===== src/rtl/iomux_seq.sv =====
// Break-before-make pad function sequencer: holds changing pads' output enable low while their function mux switches.
// Optional configuration lock (lock/err ports) is built when IOMUX_SEQ_LOCK_EN is defined.
module iomux_seq #(
  parameter int          SETTLE_CYCLES = 4,
  parameter logic [21:0] RESET_FN      = 22'h0
) (
  input  logic        clk,
  input  logic        arstn,
  input  logic        req_valid,
  output logic        req_ready,
  input  logic [21:0] req_fn,
  input  logic [21:0] req_oe,
  output logic [21:0] gpio_fn,
  output logic [21:0] gpio_oe,
  output logic [21:0] pad_hold,
  output logic        busy,
  output logic        done
`ifdef IOMUX_SEQ_LOCK_EN
  ,
  input  logic        lock,
  output logic        err
`endif
);

  typedef enum logic [1:0] {
    S_IDLE   = 2'd0,
    S_HOLD   = 2'd1,
    S_SWITCH = 2'd2,
    S_APPLY  = 2'd3
  } state_t;

  localparam logic [7:0] CNT_LOAD = 8'(SETTLE_CYCLES - 1);

  state_t      state_q, state_d;
  logic [7:0]  cnt_q, cnt_d;
  logic [21:0] fn_cap_q, fn_cap_d;
  logic [21:0] oe_cap_q, oe_cap_d;
  logic [21:0] gpio_fn_q, gpio_fn_d;
  logic [21:0] gpio_oe_q, gpio_oe_d;
  logic [21:0] pad_hold_q, pad_hold_d;
  logic        done_q, done_d;
  logic [21:0] chg_s;
  logic        accept_s;
  logic        lock_s;

`ifdef IOMUX_SEQ_LOCK_EN
  logic err_q, err_d;
  assign lock_s = lock;
  assign err    = err_q;
`else
  assign lock_s = 1'b0;
`endif

  assign accept_s  = req_valid && (state_q == S_IDLE);
  assign chg_s     = req_fn ^ gpio_fn_q;
  assign req_ready = (state_q == S_IDLE);
  assign busy      = (state_q != S_IDLE);
  assign gpio_fn   = gpio_fn_q;
  assign gpio_oe   = gpio_oe_q;
  assign pad_hold  = pad_hold_q;
  assign done      = done_q;

  // Next-state and datapath updates for the hold/switch/apply sequence.
  always_comb begin
    state_d    = state_q;
    cnt_d      = cnt_q;
    fn_cap_d   = fn_cap_q;
    oe_cap_d   = oe_cap_q;
    gpio_fn_d  = gpio_fn_q;
    gpio_oe_d  = gpio_oe_q;
    pad_hold_d = pad_hold_q;
    done_d     = 1'b0;
`ifdef IOMUX_SEQ_LOCK_EN
    err_d      = 1'b0;
`endif
    case (state_q)
      S_IDLE: begin
        if (accept_s) begin
          if (lock_s) begin
`ifdef IOMUX_SEQ_LOCK_EN
            err_d = 1'b1;
`endif
            state_d = S_IDLE;
          end else begin
            fn_cap_d = req_fn;
            oe_cap_d = req_oe;
            // Only pads whose function actually changes are held off.
            if (chg_s != 22'd0) begin
              pad_hold_d = chg_s;
              cnt_d      = CNT_LOAD;
              state_d    = S_HOLD;
            end else begin
              state_d = S_APPLY;
            end
          end
        end else begin
          state_d = S_IDLE;
        end
      end
      S_HOLD: begin
        if (cnt_q == 8'd0) begin
          gpio_fn_d = fn_cap_q;
          state_d   = S_SWITCH;
        end else begin
          cnt_d = cnt_q - 8'd1;
        end
      end
      S_SWITCH: begin
        state_d = S_APPLY;
      end
      S_APPLY: begin
        gpio_oe_d  = oe_cap_q;
        pad_hold_d = 22'd0;
        done_d     = 1'b1;
        state_d    = S_IDLE;
      end
      default: begin
        state_d = S_IDLE;
      end
    endcase
  end

  // State and datapath registers.
  always_ff @(posedge clk or negedge arstn) begin
    if (!arstn) begin
      state_q    <= S_IDLE;
      cnt_q      <= 8'd0;
      fn_cap_q   <= 22'd0;
      oe_cap_q   <= 22'd0;
      gpio_fn_q  <= RESET_FN;
      gpio_oe_q  <= 22'd0;
      pad_hold_q <= 22'd0;
      done_q     <= 1'b0;
    end else begin
      state_q    <= state_d;
      cnt_q      <= cnt_d;
      fn_cap_q   <= fn_cap_d;
      oe_cap_q   <= oe_cap_d;
      gpio_fn_q  <= gpio_fn_d;
      gpio_oe_q  <= gpio_oe_d;
      pad_hold_q <= pad_hold_d;
      done_q     <= done_d;
    end
  end

`ifdef IOMUX_SEQ_LOCK_EN
  // Rejection pulse register.
  always_ff @(posedge clk or negedge arstn) begin
    if (!arstn) begin
      err_q <= 1'b0;
    end else begin
      err_q <= err_d;
    end
  end
`endif

endmodule


===== config.mk =====
export PLATFORM = asap7
export DESIGN_NAME = iomux_seq
export DESIGN_NICKNAME = d
export VERILOG_FILES = /design/src/rtl/iomux_seq.sv
export SDC_FILE = /design/constraint.sdc
export NUM_CORES = 1
export LEC_CHECK = 0
export ABC_AREA = 1
export BUFFER_PORTS_ARGS = -buffer_cell BUFx2_ASAP7_75t_R
export CAP_MARGIN = 20
export CORE_MARGIN = 1
export CORE_UTILIZATION = 57
export CORNER = WC
export CTS_CLUSTER_DIAMETER = 5
export CTS_CLUSTER_SIZE = 25
export DETAILED_ROUTE_END_ITERATION = 6
export PLACE_DENSITY_LB_ADDON = 0.15
export SETUP_SLACK_MARGIN = 40.0
export SLEW_MARGIN = 20
export SYNTH_ARGS = -nofsm -noshare
export SYNTH_HDL_FRONTEND = slang
export SYNTH_SLANG_ARGS = --single-unit

===== constraint.sdc =====
# times in ps, capacitances in fF
create_clock -name clk -period 500 [get_ports clk]
set_clock_uncertainty 20 [all_clocks]
set_input_delay 25 -clock clk [delete_from_list [all_inputs] [get_ports clk]]
set_output_delay 25 -clock clk [all_outputs]
set_load 1 [all_outputs]

; ---- Word level (Yosys, flattened, before mapping)
; Cells that the tools add are included.
[word_totals]
ff_bits = 121
input_bits = 47
wordCells = 40
[op_classes]
bitwise = 1
muxes = 12
n_reduce_logical = 11
n_addsub = 1
eq_ne = 7
[ops]
columns = op, n
row1 = $mux W22, 2
row2 = $pmux W22 S2, 1
row3 = $mux W8, 3
row4 = $reduce_bool A22 Y1, 1
row5 = $xor A22 B22 Y22, 1
row6 = $pmux W8 S2, 1
row7 = $logic_not A8 Y1, 1
row8 = $pmux W2 S4, 1
row9 = $sub A8 B1 Y8 const B, 1
row10 = $mux W2, 3
row11 = $reduce_bool A2 Y1, 3
row12 = $eq A2 B2 Y1 const B, 2
row13 = $ne A2 B1 Y1 const B, 2
row14 = $ne A2 B2 Y1 const B, 2
row15 = $reduce_and A2 Y1, 2
row16 = $reduce_and A4 Y1, 1
row17 = $reduce_and A3 Y1, 1
row18 = $eq A2 B1 Y1 const B, 1
row19 = $logic_not A2 Y1, 1
row20 = $logic_and A1 B1 Y1, 1
row21 = $mux W1, 1

; ---- Logic depth before layout (Yosys ltp)
; Gate-level depths: netlist of run 1.
[depth]
word_depth = 5
mapped_depth = 9

; ---- Worst setup path before layout of run 1
; OpenSTA, ideal clock, no wires.
[synth_timing]
kind = reg-to-reg
start = reg cnt_q[0]
end = reg cnt_q[0]
arrival_ps = 393.4
setup_ps = 38.1
path_slack_ps = 48.5
period_less_slack_ps = 451.5
t_required_ps = 441.9
stages_incl_launch_ff = 8
path_buffers = 0
cell_sequence = DFFASRHQNx1 > AND2x4 > AND3x4 > NAND3x2 > AOI21x1 > AOI21x1 > INVx2 > AOI21x1
[synth_via]
elab_chain_cells = 3
elab_cells_between_ends = 6
cone_classes = 1 x add/sub / 1 x eq/ne / 2 x mux / 2 x reduce/logical
[synth_lines]
columns = item, line_no
row1 = start: declaration, 35  ; logic [7:0] cnt_q, cnt_d;
row2 = start signal: assignment, 136  ; cnt_q <= cnt_d;
row3 = $sub A8 B1 Y8 or $logic_not A8 Y1 (tied branches), "105, 101"
row4 = $mux W8 or $ne A2 B2 Y1 (tied branches), n/a
row5 = $pmux W8 S2 or $reduce_and A4 Y1 (tied branches), n/a
; Parallel ways exist; a longest one is shown, timed or not. The select of a mux whose other input is x is not followed.
; A chain may end at the register's enable or synchronous reset.

; ---- Worst setup path after layout of run 1
[layout_timing]
start = reg state_q[0]
end = reg oe_cap_q[17]
[layout_via]
elab_chain_cells = 3
[layout_lines]
columns = item, line_no
row1 = start: declaration, 34  ; state_t state_q, state_d;
row2 = start signal: assignment, 135  ; state_q <= state_d;
row3 = $logic_not A2 Y1 (*), "54, 76"
row4 = $logic_and A1 B1 Y1, 54  ; assign accept_s = req_valid && (state_q == S_IDLE);
row5 = $reduce_and A2 Y1 (no source line) (*), n/a
row6 = end signal: assignment, 138  ; oe_cap_q <= oe_cap_d;
row7 = end: declaration, 37  ; logic [21:0] oe_cap_q, oe_cap_d;
; Every way passes the cells marked *; elsewhere a longest branch is shown, timed or not.

==> results of run 1 <==
## through the flow
step                cells  hold WS [ps]  setup slack, ps   util  instance area (sq um)
global route         1155         0.408             31.2  0.811                    126
detailed placement    932          41.4             37.2  0.682                    106
global placement      932          41.2             42.5  0.682                    106
CTS                  1143        0.0422             40.5  0.805                    125
floorplan             734         -23.2             48.5      -                   95.7
finish               1155          3.83             42.0  0.811                    126
## state kept, by name, summed over array words and instances, names as in the netlist
signal and flops:
fn_cap_q 22, gpio_fn 22, gpio_oe 22, oe_cap_q 22, pad_hold 22, cnt_q 8
state_q 2, done 1
## cells by family (layout without fill, tap and decap cells)
logic type | count (synthesis) | in the layout | synth area share
buffers and inverters | 107 | 436 | 0.0656
AO/OA/AOI/OAI | 131 | 131 | 0.140
AND/OR/NAND/NOR | 224 | 224 | 0.234
XOR/XNOR | 30 | 30 | 0.0532
flip-flops | 121 | 121 | 0.507
other | 1 | 121 | 0.000484
## cell usage in the layout, fill, tap and decap left out, drive strengths merged, types with 2 or more instances in the layout
cell type / synthesis / routed
AO21: 90 / 90
DFFASRHQN: 121 / 121
BUF: 27 / 354
AND2: 9 / 9
AND3: 2 / 2
AOI21: 7 / 7
NOR3: 3 / 3
TIEHI: 1 / 121
INV: 80 / 82
XOR2: 22 / 22
NOR2: 127 / 127
NAND3: 3 / 3
NAND2: 78 / 78
OAI21: 28 / 28
XNOR2: 8 / 8
OA21: 5 / 5
## final cells by class
class                           instances  area (sq um)
Multi-Input combinational cell        385          38.7
Clock inverter                          2         0.160
Fill cell                             664          29.4
Clock buffer                           29          5.50
Tap cell                               92          2.68
Timing Repair Buffer                  325          24.5
Sequential cell                       121          45.9
Inverter                               80          3.54
Tie cell                              121          5.29
## layer usage
metal	wire (um)	share of wire
M2	636	0.31
M4	204	0.10
M7	0	0
M5	101	0.050
M6	0	0
M3	1080	0.53
## final timing paths
kind,startpoint,to,depth (start not counted)
worst min register to register,pad_hold[9],pad_hold[9],3
worst max register to register,state_q[0],oe_cap_q[17],4
worst min-delay path,req_fn[14],fn_cap_q[14],5
max in group asynchronous,arstn,gpio_oe[21],8
worst max-delay path,state_q[0],oe_cap_q[17],4
min in group asynchronous,arstn,oe_cap_q[1],7
## worst max-delay path, delay by kind of cell, from the launching register on
family | cells | cell delay, ps
AO/OA/AOI/OAI | 1 | 42
flip-flops | 1 | 121
buffers and inverters | 1 | 101
AND/OR/NAND/NOR | 2 | 127
## what timing repair did
item / CTS / global route
setup buffers: 1 / 12
setup endpoints to repair: 29 / 81
pin swaps: 0 / 5
hold buffers: 179 / 0
endpoints found under the hold margin: 124 / 0
## report_power, final
group / switching [uW] / internal, uW
Combinational: 349 / 306
Clock: 87.4 / 177
Sequential: 74.6 / 378
==> results.md, run 1 <==
- Status: completed
- Number of port buffers: 115
- Setup-failing EPs final: 0
- Global-route wire length before repair: 3250 um
- Part of the Yosys area used for sequential elements: 0.507
- Vias/cell: 6.05
- DP HPWL: 1240 um
- Count of cell types in the netlist: 29
- CTS tree: done
- Total Die Area: 213 sq um
- Crit path max fanout: 83
- Power per Cell Area: 10900 nW/um^2
- Die Span Y: 14.6 um
- Remaining routing DRC violations: 0
- Root Buffer: BUFx4
- Fmax: 2.18 GHz
- Routing usage on M4: 0.0376
- Initial Util: 0.581
- CP endpoint kind: register
- GRT Max-Usage Layer: M3
- R2R Setup Slk: 42 ps
- Total gr overflow: 0
- Worst skew pair latency: 122 ps
- Slew margin rel.: 0.407
- Most common cell in the netlist: NOR2x1
- Clock transition at path regs: 21 ps
- Max Root-Sink Buffers: 2
- Commonest cells post-synth: NOR2x1 (125), DFFASRHQNx1 (121), AO21x1 (89)
- GRT Total Usage: 0.119
- RePlAce Congestion: 0.558
- FF+latch count, synth: 121
- Pleak: 1.21 uW
- Prevailing post-synth register cell: DFFASRHQNx1
- Vias in the first global route: 6859
- RSZ-0062 raised after global routing: true
- Actual slew at the worst max-slew pin: 190 ps
- Crit Path Class: register to register
- Final hold violations: 0
- Ys Warns: 1
- CTS H-Tree Depth: 4
- Post-synth top area share: 0.507
- M2 GRT Util: 0.238
- Power Total: 1370 uW
- GR Layer Usage M3: 0.262
- CORE AREA: 156 sq um
- Ant diodes: 0
- CP required: 588 ps
- Final ANT Viol Nets: 0
- Tmin final: 458 ps
- Critical-path cell list: AND3x1 > BUFx8 > NOR2x1 > AO21x1
- Die W: 14.6 um
- Top cells by area, synth: DFFASRHQNx1 (51%), NOR2x1 (12%), AO21x1 (8.6%), NAND2x1 (6.7%), XOR2x2 (3.9%)
- Inserted Clock Buffers: 17
- Setup TNS: 0 ps
- Cells after Synth: 614
- Routed WL: 2020 um
- Largest net degree at the start of global routing: 84
- Wire length per cell: 1.75 um
- Nets: 1098
- Critical path data arrival time: 546 ps
- Post-synth ARST share: 1.00
- Area Overhead vs Synth: 39.6%
- CP max stage delay: 121 ps
- Max-Cap Viols: 0
- Maximum VDD drop: 4.17 mV
- DRT iter0 DRCs: 167
- Clk sinks: 121
- Pre-antenna DRT Iters: 4
- I/O pin count: 116
- Pins over their slew limit: 0
- Final Cycle Share: 0.916
- Fraction of layout instances using a drive strength above 1: 0.394
- Syn avg cell area: 0.147 sq um
- CP max stage cell: DFFASRHQNx1
- # rows: 46
- Post-Syn Area: 90.5 sq um
- Class of the worst hold path: primary input to register
- Crit start category: register
- Area leader, netlist: DFFASRHQNx1
- Routed vias: 6985
(Power assumes the default switching activity.)
==> inputs of run 2 (changes only) <==
- CORE_UTILIZATION: 57 -> 62
- clock period: 500 -> 540 ps (I/O delays scaled with it)
==> results.md, run 2 (synthesized netlist as in run 1, its figures left out) <==
- Status: completed
- Actual slew at the worst max-slew pin: 215 ps (+25.3 ps)
- Worst skew pair latency: 125 ps (+3 ps)
- Nets: 1086 (-1.1%)
- Routed WL: 2080 um (+2.9%)
- Ant diodes: 0 (unchanged)
- Commonest non-fill, non-tap cell in the layout: BUFx2
- Area Overhead vs Synth: 37.6%
- Class of the worst hold path: primary input to register
- Crit path from: state_q[0]
- DP HPWL: 1200 um (-3.3%)
- Most frequent cells in the layout: BUFx2 (303), NOR2x1 (125), DFFASRHQNx1 (121), TIEHIx1 (121), AO21x1 (89)
- CP endpoint kind: register
- Number of port buffers: 115 (unchanged)
- Fmax: 2.03 GHz (-6.9%)
- Remaining routing DRC violations: 0 (unchanged)
- Total gr overflow: 0 (unchanged)
- Total Die Area: 198 sq um (-7.0%)
- Root Buffer: BUFx4
- Power Total: 1260 uW (-8.1%)
- # rows: 44 (-4.3%)
- R2r endpoint: oe_cap_q[18]
- Global-route wire length before repair: 3330 um (+2.4%)
- GRT Total Usage: 0.132 (+0.0125)
- CP endpoint: oe_cap_q[18]
- Clk sinks: 121 (unchanged)
- Clock transition at path regs: 22 ps (about the same)
- Pleak: 1.19 uW (-1.6%)
- Critical-path cell list: AND3x1 > BUFx6f > BUFx12f > BUFx16f > NOR2x1 > AO21x1 > BUFx2
- CP required: 631 ps (+43 ps)
- Placed cell count: 924 (-0.86%)
- Crit start category: register
- Inserted Clock Buffers: 17 (unchanged)
- Initial Util: 0.632 (+0.0510)
- CP max stage cell: DFFASRHQNx1
- Largest net degree at the start of global routing: 86 (+2.4%)
- Slew margin rel.: 0.328 (-0.0790)
- Crit path max fanout: 38 (-54%)
- Power per Cell Area: 10100 nW/um^2 (-6.8%)
- Vias in the first global route: 6969 (+1.6%)
- Pins over their slew limit: 0 (unchanged)
- R2r startpoint: state_q[0]
- Finished Layout Cells: 1140 (-1.3%)
- R2R depth: 7 (+3)
- Setup TNS: 0 ps (unchanged)
- Final ANT Viol Nets: 0 (unchanged)
- I/O pin count: 116 (unchanged)
- Critical path data arrival time: 583 ps (+37 ps)
- CTS H-Tree Depth: 4 (unchanged)
- Tmin final: 492 ps (+34.0 ps)
- Die W: 14.1 um (-3.6%)
- R2R Setup Slk: 48 ps (+6 ps)
- Max-Cap Viols: 0 (unchanged)
- Die Span Y: 14.1 um (-3.6%)
- Routed vias: 7036 (+0.73%)
- CP max stage delay: 112 ps (-9 ps)
- Pre-antenna DRT Iters: 4 (unchanged)
- Hold path depth: 5 (unchanged)
- Vias/cell: 6.17 (+2.1%)
- Fillers: 517 (-22%)
- Final hold slack: 7.25 ps (+3.42 ps)
- Final hold violations: 0 (unchanged)
- RSZ-0062 raised after global routing: false
- CTS tree: done
- Max Root-Sink Buffers: 2 (unchanged)
- CORE AREA: 143 sq um (-8.1%)
- Maximum VDD drop: 3.42 mV (-18%)
- Setup-failing EPs final: 0 (unchanged)
- Wire length per cell: 1.82 um (+4.3%)
- Fraction of layout instances using a drive strength above 1: 0.387 (-0.00729)
- DRT iter0 DRCs: 198 (+19%)
- RePlAce Congestion: 0.594 (+6.5%)
- Final Cycle Share: 0.911 (-0.00489)
- Crit Path Class: register to register
[run 2: repair_timing]
action	CTS	global route
setup buffers	0	2
setup endpoints to repair	0	23
endpoints found under the hold margin	152	6
hold buffers	175	5
[run 2: area by class of cell]
| cell class | count | area (sq um) | share of cell area |
|---|---|---|---|
| Sequential cell | 121 | 45.9 | 0.369 |
| Multi-Input combinational cell | 385 | 38.6 | 0.310 |
| Timing Repair Buffer | 313 | 23.8 | 0.191 |
| Tie cell | 121 | 5.29 | 0.0425 |
| Clock buffer | 19 | 3.62 | 0.0291 |
| Inverter | 80 | 3.54 | 0.0285 |
| Tap cell | 88 | 2.57 | 0.0206 |
| Clock inverter | 13 | 1.18 | 0.00949 |
[run 2: worst min-delay path by stage]
stage,startpoint,endpoint,slack (ps)
2_1_floorplan,arstn,cnt_q[0],-21
3_3_place_gp,req_oe[14],oe_cap_q[14],43
3_5_place_dp,req_oe[19],oe_cap_q[19],44
4_1_cts,req_fn[11],fn_cap_q[11],0.1
5_1_grt,req_valid,state_q[0],2
6_report,req_fn[5],fn_cap_q[5],7
[run 2: stage by stage]
stage / setup WS (ps) / area [sq um] / util
floorplan: 88.5 / 95.7 / -
global placement: 64.5 / 106 / 0.739
detailed placement: 52.7 / 106 / 0.739
CTS: 45.6 / 123 / 0.862
global route: 44.9 / 124 / 0.870
finish: 48.0 / 124 / 0.870
[run 2: routing by layer]
metal,up-vias,routed length (um),part of all wire,GRT usage
M1,2613,-,-,-
M2,3800,643,0.31,0.278
M3,539,1100,0.53,0.286
M4,84,255,0.12,0.0445
M5,0,81,0.039,0.0361
M6,0,0,0,0
M7,-,0,0,0
[run 2: worst max-delay path: cells and delay by family (launching register included)]
kind	cells	cell delay, ps
DFF	1	112
AOI/OAI and AO/OA	1	37
buffers and inverters	4	182
and+or+nand+nor	2	103
[run 2: power by group]
group | internal, uW | switching (uW) | leakage, uW
combinational | 296 | 329 | 0.821
sequential | 350 | 72.2 | 0.272
clock | 118 | 94.6 | 0.0932
total | 765 | 496 | 1.19
